### config.mk
export PLATFORM = ihp-sg13g2
export DESIGN_NAME = clk_inp_capture_flat
export DESIGN_NICKNAME = d
export VERILOG_FILES = /design/src/rtl/clk_inp_capture_if.sv /design/src/rtl/clk_inp_capture.sv /design/src/flat_wrapper.sv
export SDC_FILE = /design/constraint.sdc
export NUM_CORES = 1
export LEC_CHECK = 0
export ABC_CLOCK_PERIOD_IN_PS = 800
export BUFFER_PORTS_ARGS = -buffer_cell sg13g2_buf_2
export CORE_AREA = 18 18 88 104
export DETAILED_ROUTE_END_ITERATION = 8
export DIE_AREA = 0 0 106 122
export GPL_ROUTABILITY_DRIVEN = 1
export PLACE_DENSITY = 0.79
export SYNTH_ARGS = -nofsm -noshare
export SYNTH_HDL_FRONTEND = slang
export SYNTH_SLANG_ARGS = --single-unit
### constraint.sdc
create_clock -name clk -period 0.8 [get_ports clk]
set_input_delay 0.08 -clock clk [delete_from_list [all_inputs] [get_ports clk]]
set_output_delay 0.08 -clock clk [all_outputs]
set_load 0.1 [all_outputs]
### src/rtl/clk_inp_capture_if.sv
// Bundle of the sample-side and result-side signals of clk_inp_capture.
// The master modport drives samples; the slave modport is the capture stage.
`timescale 1ns/1ps
interface clk_inp_capture_if #(
    parameter int WIDTH    = 8,
    parameter int CHANNELS = 2,
    parameter int CNT_W    = 8
);
    logic                      in_valid;
    logic [CHANNELS*WIDTH-1:0] in_data;
    logic                      invert;
    logic [CHANNELS-1:0]       ch_en;
    logic                      clear;
    logic                      out_valid;
    logic [CHANNELS*WIDTH-1:0] out_data;
    logic [CHANNELS-1:0]       mismatch;
    logic [CHANNELS*CNT_W-1:0] mismatch_cnt;

    modport master (
        output in_valid, in_data, invert, ch_en, clear,
        input  out_valid, out_data, mismatch, mismatch_cnt
    );

    modport slave (
        input  in_valid, in_data, invert, ch_en, clear,
        output out_valid, out_data, mismatch, mismatch_cnt
    );
endinterface

### src/rtl/clk_inp_capture.sv
// Multi-lane input capture over two paths (in-process and combinational),
// with per-lane divergence detection and a STAGES-deep valid pipeline.
`timescale 1ns/1ps
module clk_inp_capture #(
    parameter int WIDTH    = 8,
    parameter int CHANNELS = 2,
    parameter int STAGES   = 2,
    parameter int CNT_W    = 8
) (
    input  logic              clk,
    input  logic              rst_n,
    clk_inp_capture_if.slave  bus
);
    typedef logic [CHANNELS-1:0][WIDTH-1:0] lanes_t;

    // pipe_reg[0] is the path-A capture register itself.
    lanes_t            pipe_reg [STAGES];
    lanes_t            capb_reg;
    lanes_t            a_comb;
    logic [STAGES-1:0] vld_reg;

    always_ff @(posedge clk or negedge rst_n) begin
        if (!rst_n) begin
            vld_reg  <= '0;
            capb_reg <= '0;
            for (int s = 0; s < STAGES; s++) begin
                pipe_reg[s] <= '0;
            end
        end else begin
            vld_reg[0] <= bus.in_valid;
            for (int c = 0; c < CHANNELS; c++) begin
                if (bus.in_valid && bus.ch_en[c]) begin
                    pipe_reg[0][c] <= bus.invert ? ~bus.in_data[c*WIDTH +: WIDTH]
                                                 :  bus.in_data[c*WIDTH +: WIDTH];
                    capb_reg[c]    <= a_comb[c];
                end
            end
            for (int s = 1; s < STAGES; s++) begin
                vld_reg[s] <= vld_reg[s-1];
                if (vld_reg[s-1]) begin
                    pipe_reg[s] <= pipe_reg[s-1];
                end
            end
        end
    end

    genvar gi;
    generate
        for (gi = 0; gi < CHANNELS; gi++) begin : g_lane
            logic [CNT_W-1:0] cnt_reg;
            logic             flag_reg;
            logic             diff;

            assign a_comb[gi] = bus.invert ? ~bus.in_data[gi*WIDTH +: WIDTH]
                                           :  bus.in_data[gi*WIDTH +: WIDTH];
            assign diff = vld_reg[0] && (pipe_reg[0][gi] != capb_reg[gi]);

            // Clear takes priority over a divergence seen on the same edge.
            always_ff @(posedge clk or negedge rst_n) begin
                if (!rst_n) begin
                    cnt_reg  <= '0;
                    flag_reg <= 1'b0;
                end else if (bus.clear) begin
                    cnt_reg  <= '0;
                    flag_reg <= 1'b0;
                end else if (diff) begin
                    flag_reg <= 1'b1;
                    if (cnt_reg != {CNT_W{1'b1}}) begin
                        cnt_reg <= cnt_reg + 1'b1;
                    end
                end
            end

            assign bus.mismatch[gi]                   = flag_reg;
            assign bus.mismatch_cnt[gi*CNT_W +: CNT_W] = cnt_reg;
        end
    endgenerate

    assign bus.out_valid = vld_reg[STAGES-1];
    assign bus.out_data  = pipe_reg[STAGES-1];
endmodule

### src/flat_wrapper.sv
// flat-port wrapper written by rule: the top's interface ports become plain ports
module clk_inp_capture_flat 
#(
    parameter int WIDTH    = 8,
    parameter int CHANNELS = 2,
    parameter int STAGES   = 2,
    parameter int CNT_W    = 8
)
  (clk, rst_n, bus_in_valid, bus_in_data, bus_invert, bus_ch_en, bus_clear, bus_out_valid, bus_out_data, bus_mismatch, bus_mismatch_cnt);
  clk_inp_capture_if #(.WIDTH(WIDTH), .CHANNELS(CHANNELS), .CNT_W(CNT_W)) bus_i ();
  input  logic clk;
  input  logic rst_n;
  input wire logic [$bits(bus_i.in_valid)-1:0] bus_in_valid;
  input wire logic [$bits(bus_i.in_data)-1:0] bus_in_data;
  input wire logic [$bits(bus_i.invert)-1:0] bus_invert;
  input wire logic [$bits(bus_i.ch_en)-1:0] bus_ch_en;
  input wire logic [$bits(bus_i.clear)-1:0] bus_clear;
  output wire logic [$bits(bus_i.out_valid)-1:0] bus_out_valid;
  output wire logic [$bits(bus_i.out_data)-1:0] bus_out_data;
  output wire logic [$bits(bus_i.mismatch)-1:0] bus_mismatch;
  output wire logic [$bits(bus_i.mismatch_cnt)-1:0] bus_mismatch_cnt;
  assign bus_i.in_valid = bus_in_valid;
  assign bus_i.in_data = bus_in_data;
  assign bus_i.invert = bus_invert;
  assign bus_i.ch_en = bus_ch_en;
  assign bus_i.clear = bus_clear;
  assign bus_out_valid = bus_i.out_valid;
  assign bus_out_data = bus_i.out_data;
  assign bus_mismatch = bus_i.mismatch;
  assign bus_mismatch_cnt = bus_i.mismatch_cnt;
  clk_inp_capture #(.WIDTH(WIDTH), .CHANNELS(CHANNELS), .STAGES(STAGES), .CNT_W(CNT_W)) u_core (.clk(clk), .rst_n(rst_n), .bus(bus_i));
endmodule
==> summary.txt, run 1 <==
Status
  • Status: finished, final reports clean

Layout
  • Util after Layout: 0.560
  • Layout cell share with drive strength beyond 1: 0.321
  • Most frequent cells in the layout: 43 x buf_2, 34 x dfrbpq_1, 32 x mux2_1
  • Antenna diodes: 0
  • Area of the multi-input gates: 831 um2
  • Most common cell after layout, fill and taps aside: buf_2
  • Area growth syn-to-layout: 15.7%
  • Post-Layout Cell Count: 165
  • Reg area: 0.00167 mm2
  • Final Net Count: 184
  • # fillers: 303
  • Flip-flop count of the largest register after layout: 16

Logic synthesis
  • Synth warnings: 1
  • Syn avg cell area: 25.7 um2
  • Yosys top cell area share: 0.595
  • Synthesized instance count: 109
  • Part of the Yosys area used for sequential elements: 0.595
  • Synthesized cell area: 0.00280 mm2
  • Top cells by area, synth: dfrbpq_1 59%, mux2_1 21%, xor2_1 8.3%, buf_1 4.7%, buf_16 3.2%
  • #FFs+latches synth: 34
  • Leading area contributor after synthesis: dfrbpq_1
  • Synth cell types: 9

Setup path
  • CP required: 720 ps
  • Worst R2R End: u_core.bus.out_data[9]$_DFFE_PN0P_
  • R2r startpoint: u_core.vld_reg[0]$_DFF_PN0_
  • Worst path top cell family by delay: buffers and inverters
  • CP max stage cell: buf_2
  • CP Capture Type: primary output
  • R2R setup slack: 120 ps
  • Critical path's largest stage delay: 220 ps
  • Worst Setup Start Kind: flop
  • R2R depth: 2
  • CP Buf/Inv Count: 1
  • Worst-path cell chain: buf_2
  • CP max FO: 2
  • WP data arrival: 630 ps
  • Crit path kind: flop to primary output

Routing
  • DR top layer: Metal4
  • Metal2 wire length: 2570 um
  • Metal3 routed WL: 1870 um
  • Via count: 821
  • Wirelength, routed: 4450 um
  • DR vias/cell: 4.98
  • ANT nets after route: 0
  • DRC: 0
  • WL/cell: 27.0 um
  • Router iterations before antenna repair: 3
  • DR WL Metal4: 7 um
  • DR iter-0 viols: 19

Die
  • Die ar.: 0.0129 mm2
  • Tapcell Cnt: 0
  • Initial Utilization: 0.484
  • Die Wd: 106 um
  • Num ports: 58
  • Die Span Y: 122 um
  • Row count: 22
  • Core ar.: 0.00579 mm2

Global route
  • Initial antenna violation count: 0
  • Vias in the first global route: 971
  • Total GRT Usage: 0.0517
  • GR Overflow Total: 0
  • Wire length of the first global-routing pass: 6810 um
  • Largest net degree at the start of global routing: 9

Pwr
  • Final Power: 0.00501 W
  • P_leak: 181 nW
  • Worst IR Drop VDD: 11600 uV
  • PD cells: 1540 mW/mm2

STA
  • Max-fanout violation count: 0
  • Slew margin rel.: 0.907
  • Min Hold Slack: 98.8 ps
  • Tmin final: 714 ps
  • RSZ-0062 raised after global routing: no
  • # setup viols final: 0
  • Slew @ Worst Pin: 234 ps
  • FMAX: 1.40 GHz
  • Fin crit share: 0.892
  • Final Max Slew Viols: 0
  • Worst Skew: 4.12 ps
  • Final TNS setup: 0 ps
  • Final number of hold-violating endpoints: 0

CTS
  • Root Driver: buf_4
  • CTS sink cnt: 34
  • H-tree depth: 3
  • Clk slew on worst S/H paths: 40 ps
  • Clk Latency, worst-skew pair: 220 ps
  • CTS tree: done
  • Inserted Clock Buffers: 9
  • Worst-case clock buffer depth: 2
  • Cts repair resizes: 0

Placement
  • Dpl hpwl: 3620 um
  • Buffers added on ports: 38
  • GPL Wtd Cong: 0.506
  • Placed Cells incl. Taps: 149

Run
  • Max-cap check violation count: 0

Worst hold path
  • Hold Path Class: input port to asynchronous set/reset pin
## power by group
| part | total (W) | internal (W) | switching [W] |
|---|---|---|---|
| registers | 0.00283 | 0.00272 | 0.000116 |
| logic | 0.00135 | 0.000348 | 0.00101 |
| clock network | 0.000821 | 0.000434 | 0.000387 |
## area by class of cell
cell class / instances / share of cell area
tie cells: 18 / 0.0403
clock buffers: 9 / 0.0403
flip-flops and latches: 34 / 0.514
repair buffers: 48 / 0.139
clock inverters: 6 / 0.0101
multi-input cells: 50 / 0.256
## repair_timing
action	4_1_cts	5_1_grt
endpoints found under the hold margin	1	0
hold buffers	1	0
setup buffers	0	0
setup endpoints to repair	0	0
## layer usage
| metal | track usage | up-vias |
|---|---|---|
| Metal3 | 0.0782 | 2 |
| Metal1 | - | 462 |
| Metal2 | 0.136 | 357 |
| Metal5 | 0 | - |
| Metal4 | 0 | 0 |
## stage by stage
step,cell area (um2),setup WS [ps]
global route,3240,41.4
floorplan,2920,60.6
CTS,3240,71.7
finish,3240,86.1
detailed placement,3060,82.7
global placement,3060,96.5
## cell usage after synthesis, drive strengths merged
master and instances:
tielo 1, xor2 16, and2 2, dfrbpq 34
buf 24, mux2 32
## cell families after synthesis
| kind of cell | Yosys count | synth area share |
|---|---|---|
| mux | 32 | 0.207 |
| flops | 34 | 0.595 |
| xor+xnor | 16 | 0.0829 |
| simple gates | 2 | 0.00648 |
| other cells | 1 | 0.00259 |
| buf+inv | 24 | 0.106 |
## worst max-delay path by stage
stage | from | endpoint | slack (ps) | cells after the start
after detailed placement | bus_in_valid | u_core.capb_reg[6]$_DFFE_PN0P_ | 80 | 3
final | u_core.bus.out_data[15]$_DFFE_PN0P_ | bus_out_data[15] | 90 | 1
after floorplan | u_core.bus.out_data[0]$_DFFE_PN0P_ | u_core.bus.out_data[0]$_DFFE_PN0P_ | 60 | 1
after global placement | bus_in_valid | u_core.capb_reg[3]$_DFFE_PN0P_ | 100 | 3
after global routing | u_core.bus.out_data[13]$_DFFE_PN0P_ | bus_out_data[13] | 40 | 1
after CTS | u_core.bus.out_data[9]$_DFFE_PN0P_ | bus_out_data[9] | 70 | 1
No activity file was read; power rests on OpenSTA's default activity.
==> inputs of run 2 (changes only) <==
--- a/config.mk
+++ b/config.mk
@@ -8,6 +8,7 @@
 export ABC_CLOCK_PERIOD_IN_PS = 800
 export BUFFER_PORTS_ARGS = -buffer_cell sg13g2_buf_2
 export CORE_AREA = 18 18 88 104
+export CTS_BUF_LIST = sg13g2_buf_8
 export DETAILED_ROUTE_END_ITERATION = 8
 export DIE_AREA = 0 0 106 122
 export GPL_ROUTABILITY_DRIVEN = 1
==> run 2 against run 1 <==
  * Combinational power about the same
  * Sequential power about the same
  * Fmax rose by 4.4%
  * Wire length is 1.1% higher
  * Clock skew barely moved
  * Utilization increased by 1.1 points
  * Global-route usage hardly changed
  * Clock-buffer cell count unchanged
  * Worst hold slack worse by 87 ps
  * Critical path depth increased by 1
  * Largest power group unchanged
==> summary.txt, run 2 (same netlist as run 1, synthesis figures left out) <==
Status
  • Status: finished, final reports clean

CTS
  • Inserted Clock Buffers: 9
  • Root Driver: buf_8
  • CTS sink cnt: 34
  • Setup repair bufs after CTS: 0
  • CTS tree: done
  • Clk slew on worst S/H paths: 30 ps
  • CTS Hold Buffers Added: 0
  • Cts repair resizes: 0
  • Worst-case clock buffer depth: 2
  • Clk Latency, worst-skew pair: 170 ps
  • H-tree depth: 3

STA
  • Tmin final: 684 ps
  • # setup viols final: 0
  • Slew @ Worst Pin: 230 ps
  • Worst Skew: 3.67 ps
  • RSZ-0062 raised after global routing: no
  • Max-fanout violation count: 0
  • Worst Slack Setup Final: 116 ps
  • Fin crit share: 0.855
  • Final Max Slew Viols: 0
  • Final TNS setup: 0 ps
  • Final number of hold-violating endpoints: 0
  • Slew margin rel.: 0.908
  • FMAX: 1.46 GHz

Pwr
  • Int Pwr: 0.00392 W
  • PD cells: 1660 mW/mm2
  • Worst IR Drop VDD: 15300 uV
  • Switch Pwr: 0.00159 W
  • Switching power share of the total: 0.288
  • Clock Power Share: 0.238
  • Reg power frac: 0.517
  • P_leak: 179 nW
  • Combinational share of power: 0.246

Global route
  • Initial antenna violation count: 0
  • Metal2 usage: 0.143
  • Total GRT Usage: 0.0520
  • Metal3 Usage GRT: 0.0742
  • Busiest grt layer: Metal2
  • Wire length of the first global-routing pass: 6810 um
  • Metal4 Use GR: 0
  • GR Overflow Total: 0
  • Largest net degree at the start of global routing: 9
  • Vias in the first global route: 964

Layout
  • Area growth syn-to-layout: 18.1%
  • Antenna diodes: 0
  • Most frequent cells in the layout: 43 x buf_2, 34 x dfrbpq_1, 32 x mux2_1
  • Most common cell after layout, fill and taps aside: buf_2
  • # fillers: 301
  • Final Net Count: 183
  • Layout cell share with drive strength beyond 1: 0.323
  • Flip-flop count of the largest register after layout: 16

Routing
  • DR vias/cell: 5.03
  • WL/cell: 27.4 um
  • Via count: 825
  • Wirelength, routed: 4500 um
  • DR iter-0 viols: 15
  • ANT nets after route: 0
  • DRC: 0
  • Router iterations before antenna repair: 3

Die
  • Die Wd: 106 um
  • Initial Utilization: 0.484
  • Tapcell Cnt: 0
  • Num ports: 58
  • Die ar.: 0.0129 mm2
  • Core ar.: 0.00579 mm2
  • Die Span Y: 122 um
  • Row count: 22

Setup path
  • CP Buf/Inv Count: 1
  • Critical path's largest stage delay: 200 ps
  • CP Capture Type: flop
  • Crit path kind: flop to flop
  • R2R depth: 2
  • Worst Setup Start Kind: flop
  • CP max FO: 8
  • Worst path top cell family by delay: flip-flops
  • R2R setup slack: 120 ps
  • CP required: 840 ps
  • CP max stage cell: dfrbpq_1
  • Worst-path cell chain: buf_2, mux2_1
  • Critical path depth in cells: 2
  • WP data arrival: 730 ps

Worst hold path
  • Hold Path Class: input port to flop
  • Hold path cells: 1

Placement
  • Dpl hpwl: 3620 um
  • GPL Wtd Cong: 0.506
  • Buffers added on ports: 38
  • Pre-CTS setup slack: 82.7 ps

Run
  • Max-cap check violation count: 0
run 2: cell count changes in the layout (fill, tap and decap cells not counted):
cell / delta
buf_8: +9
dlygate4sd3_1: -1
buf_4: -9
run 2: final timing paths:
path	startpoint	end
min in group asynchronous	rst_n	u_core.vld_reg[0]$_DFF_PN0_
worst min register to register	u_core.capb_reg[5]$_DFFE_PN0P_	u_core.capb_reg[5]$_DFFE_PN0P_
max in group asynchronous	rst_n	u_core.bus.out_data[1]$_DFFE_PN0P_
worst min-delay path	bus_in_valid	u_core.vld_reg[0]$_DFF_PN0_
worst max register to register	u_core.vld_reg[0]$_DFF_PN0_	u_core.bus.out_data[9]$_DFFE_PN0P_
worst max-delay path	u_core.vld_reg[0]$_DFF_PN0_	u_core.bus.out_data[9]$_DFFE_PN0P_
run 2: per-stage QoR:
stage                     instances  hold slack [ps]  instance area [um2]  power [W]   util
final                           164             11.8                 3310    0.00550  0.571
after floorplan                 126              112                 2920    0.00397      -
after global routing            164             1.56                 3310    0.00568  0.571
after detailed placement        149              183                 3060    0.00422  0.529
after global placement          149              181                 3060    0.00419  0.529
after CTS                       164             5.41                 3310    0.00554  0.571
run 2: power groups by stage:
| stage | clock [W] | combinational, W | sequential (W) |
|---|---|---|---|
| after detailed placement | 0 | 0.00136 | 0.00286 |
| final | 0.00131 | 0.00135 | 0.00284 |
| after floorplan | 0 | 0.000471 | 0.00350 |
| after global routing | 0.00139 | 0.00141 | 0.00288 |
| after global placement | 0 | 0.00134 | 0.00285 |
| after CTS | 0.00133 | 0.00136 | 0.00285 |
run 2: cell type report:
class                           count  area, um2  share of cell area
Multi-Input combinational cell     50        831               0.251
Timing Repair Buffer               47        435               0.132
Sequential cell                    34       1670               0.504
Clock buffer                        9        212              0.0642
Clock inverter                      6       32.7             0.00987
Tie cell                           18        131              0.0395
run 2: metal layers:
layer | share of wire | wire length [um]
Metal4 | 0.0044 | 20
Metal2 | 0.58 | 2610
Metal5 | 0 | 0
Metal3 | 0.41 | 1870
==> inputs of run 3 (changes only) <==
--- a/config.mk
+++ b/config.mk
@@ -5,7 +5,7 @@
 export SDC_FILE = /design/constraint.sdc
 export NUM_CORES = 1
 export LEC_CHECK = 0
-export ABC_CLOCK_PERIOD_IN_PS = 800
+export ABC_CLOCK_PERIOD_IN_PS = 900
 export BUFFER_PORTS_ARGS = -buffer_cell sg13g2_buf_2
 export CORE_AREA = 18 18 88 104
 export CTS_BUF_LIST = sg13g2_buf_8
@@ -13,6 +13,7 @@
 export DIE_AREA = 0 0 106 122
 export GPL_ROUTABILITY_DRIVEN = 1
 export PLACE_DENSITY = 0.79
+export SETUP_SLACK_MARGIN = 0.3
 export SYNTH_ARGS = -nofsm -noshare
 export SYNTH_HDL_FRONTEND = slang
 export SYNTH_SLANG_ARGS = --single-unit
==> constraint.sdc (replaced) <==
create_clock -name clk -period 0.9 [get_ports clk]
set_input_delay 0.09 -clock clk [delete_from_list [all_inputs] [get_ports clk]]
set_output_delay 0.09 -clock clk [all_outputs]
set_load 0.1 [all_outputs]
==> run 3 against run 2 <==
  * Clock skew increased by 0.85 ps
  * Combinational power up 7%
  * Power is 5.1% lower
  * Critical path type unchanged
  * Wire length is 0.20% lower
  * Die area unchanged
  * Flip-flop and latch count did not move
  * Final cell count is 1.2% higher
  * Worst setup slack improved by 190 ps
  * Clock-buffer cell count unchanged
  * Via count up 3.0%
  * Register-to-register slack gained 190 ps
  * Sequential power is 8.5% lower
==> summary.txt, run 3 (same netlist as run 1, synthesis figures left out) <==
STA
  • Max-fanout violation count: 0
  • Worst Skew: 4.52 ps
  • Final number of hold-violating endpoints: 0
  • Final Max Slew Viols: 0
  • Slew @ Worst Pin: 227 ps
  • Final TNS setup: 0 ps
  • Fin crit share: 0.662
  • Slew margin rel.: 0.909
  • Tmin final: 596 ps
  • Worst Slack Setup Final: 304 ps
  • FMAX: 1.68 GHz
  • RSZ-0062 raised after global routing: yes
  • # setup viols final: 0

Die
  • Num ports: 58
  • Die Wd: 106 um
  • Core ar.: 0.00579 mm2
  • Die ar.: 0.0129 mm2
  • Tapcell Cnt: 0
  • Initial Utilization: 0.484
  • Row count: 22
  • Die Span Y: 122 um

Global route
  • Wire length of the first global-routing pass: 6670 um
  • Total GRT Usage: 0.0503
  • Vias in the first global route: 967
  • GR Overflow Total: 0
  • Initial antenna violation count: 0
  • Largest net degree at the start of global routing: 9

CTS
  • H-tree depth: 3
  • Root Driver: buf_8
  • Inserted Clock Buffers: 9
  • Clk slew on worst S/H paths: 30 ps
  • Worst-case clock buffer depth: 2
  • Clk Latency, worst-skew pair: 170 ps
  • CTS sink cnt: 34
  • CTS tree: done

Setup path
  • CP required: 940 ps
  • CP max FO: 8
  • CP Capture Type: flop
  • WP data arrival: 640 ps
  • Worst Setup Start Kind: flop
  • Crit path kind: flop to flop

Pwr
  • Final Power: 0.00522 W
  • PD cells: 1440 mW/mm2
  • P_leak: 168 nW
  • Worst IR Drop VDD: 4690 uV

Layout
  • Most frequent cells in the layout: 32 x mux2_1, 28 x buf_8, 23 x buf_2
  • Area growth syn-to-layout: 29.1%
  • Layout cell share with drive strength beyond 1: 0.416
  • Antenna diodes: 0
  • Final Net Count: 184
  • Util after Layout: 0.625
  • Most common cell after layout, fill and taps aside: mux2_1
  • Flip-flop count of the largest register after layout: 16

Routing
  • Router iterations before antenna repair: 3
  • Via count: 850
  • DR iter-0 viols: 42
  • DR vias/cell: 5.12
  • Metal3 routed WL: 1860 um
  • WL/cell: 27.1 um
  • DRC: 0
  • DR WL Metal4: 15 um
  • ANT nets after route: 0
  • Wirelength, routed: 4490 um
  • Metal2 wire length: 2620 um

Placement
  • Pre-CTS setup slack: 139 ps
  • Buffers added on ports: 38
  • Dpl hpwl: 3490 um
  • GPL Wtd Cong: 0.496

Status
  • Status: finished, final reports clean

Worst hold path
  • Hold Path Class: input port to flop

Run
  • Max-cap check violation count: 0
-- run 3: changes by cell type in the layout (fill, tap and decap cells not counted) --
cell | before | now
buf_2 | 43 | 23
buf_1 | 3 | 5
buf_8 | 10 | 28
buf_4 | 0 | 1
dfrbpq_2 | 0 | 17
dfrbpq_1 | 34 | 17
inv_1 | 6 | 7
-- run 3: cell type report --
type | instances | area (um2)
Fill cell | 281 | 2170
Sequential cell | 34 | 1700
Multi-Input combinational cell | 50 | 831
Timing Repair Buffer | 48 | 708
Clock buffer | 9 | 212
Tie cell | 18 | 131
Clock inverter | 7 | 38.1
-- run 3: final timing paths --
kind	end	start	depth (start not counted)	slack (ps)
worst max-delay path	u_core.bus.out_data[14]$_DFFE_PN0P_	u_core.vld_reg[0]$_DFF_PN0_	2	300
worst min-delay path	u_core.vld_reg[0]$_DFF_PN0_	bus_in_valid	1	20
worst max register to register	u_core.bus.out_data[14]$_DFFE_PN0P_	u_core.vld_reg[0]$_DFF_PN0_	2	300
worst min register to register	u_core.bus.out_data[1]$_DFFE_PN0P_	u_core.capb_reg[1]$_DFFE_PN0P_	1	310
max in group asynchronous	u_core.bus.out_data[0]$_DFFE_PN0P_	rst_n	2	460
min in group asynchronous	u_core.pipe_reg[24]$_DFFE_PN0P_	rst_n	1	160
-- run 3: report_power, final --
part / switching, W / internal, W
clock: 0.000419 / 0.000756
combinational: 0.000892 / 0.000552
sequential: 0.000139 / 0.00246
total: 0.00145 / 0.00377
-- run 3: what timing repair did --
item | 4_1_cts | 5_1_grt
hold buffers | 0 | 0
setup buffers | 1 | 0
gates resized for setup | 38 | 2
hold endpoints to repair | 0 | 0
setup endpoints to repair | 32 | 12
-- run 3: metrics by stage --
step	instance area [um2]	hold WS (ps)	std cells
final	3620	20.2	166
after global routing	3620	9.52	166
after CTS	3610	13.3	166
after detailed placement	3080	193	149
after global placement	3080	192	149
after floorplan	2980	122	126
-- run 3: worst max-delay path, cell delays in order, from the launching register on --
cell and delay [ps]:
dfrbpq_2 210, buf_8 100, mux2_1 160
-- run 3: per-layer routing --
metal   part of all wire  track usage  vias to the layer above
Metal3              0.41       0.0725                        4
Metal1                 -            -                      464
Metal5                 0            0                        -
Metal2              0.58        0.137                      382
Metal4            0.0033            0                        0
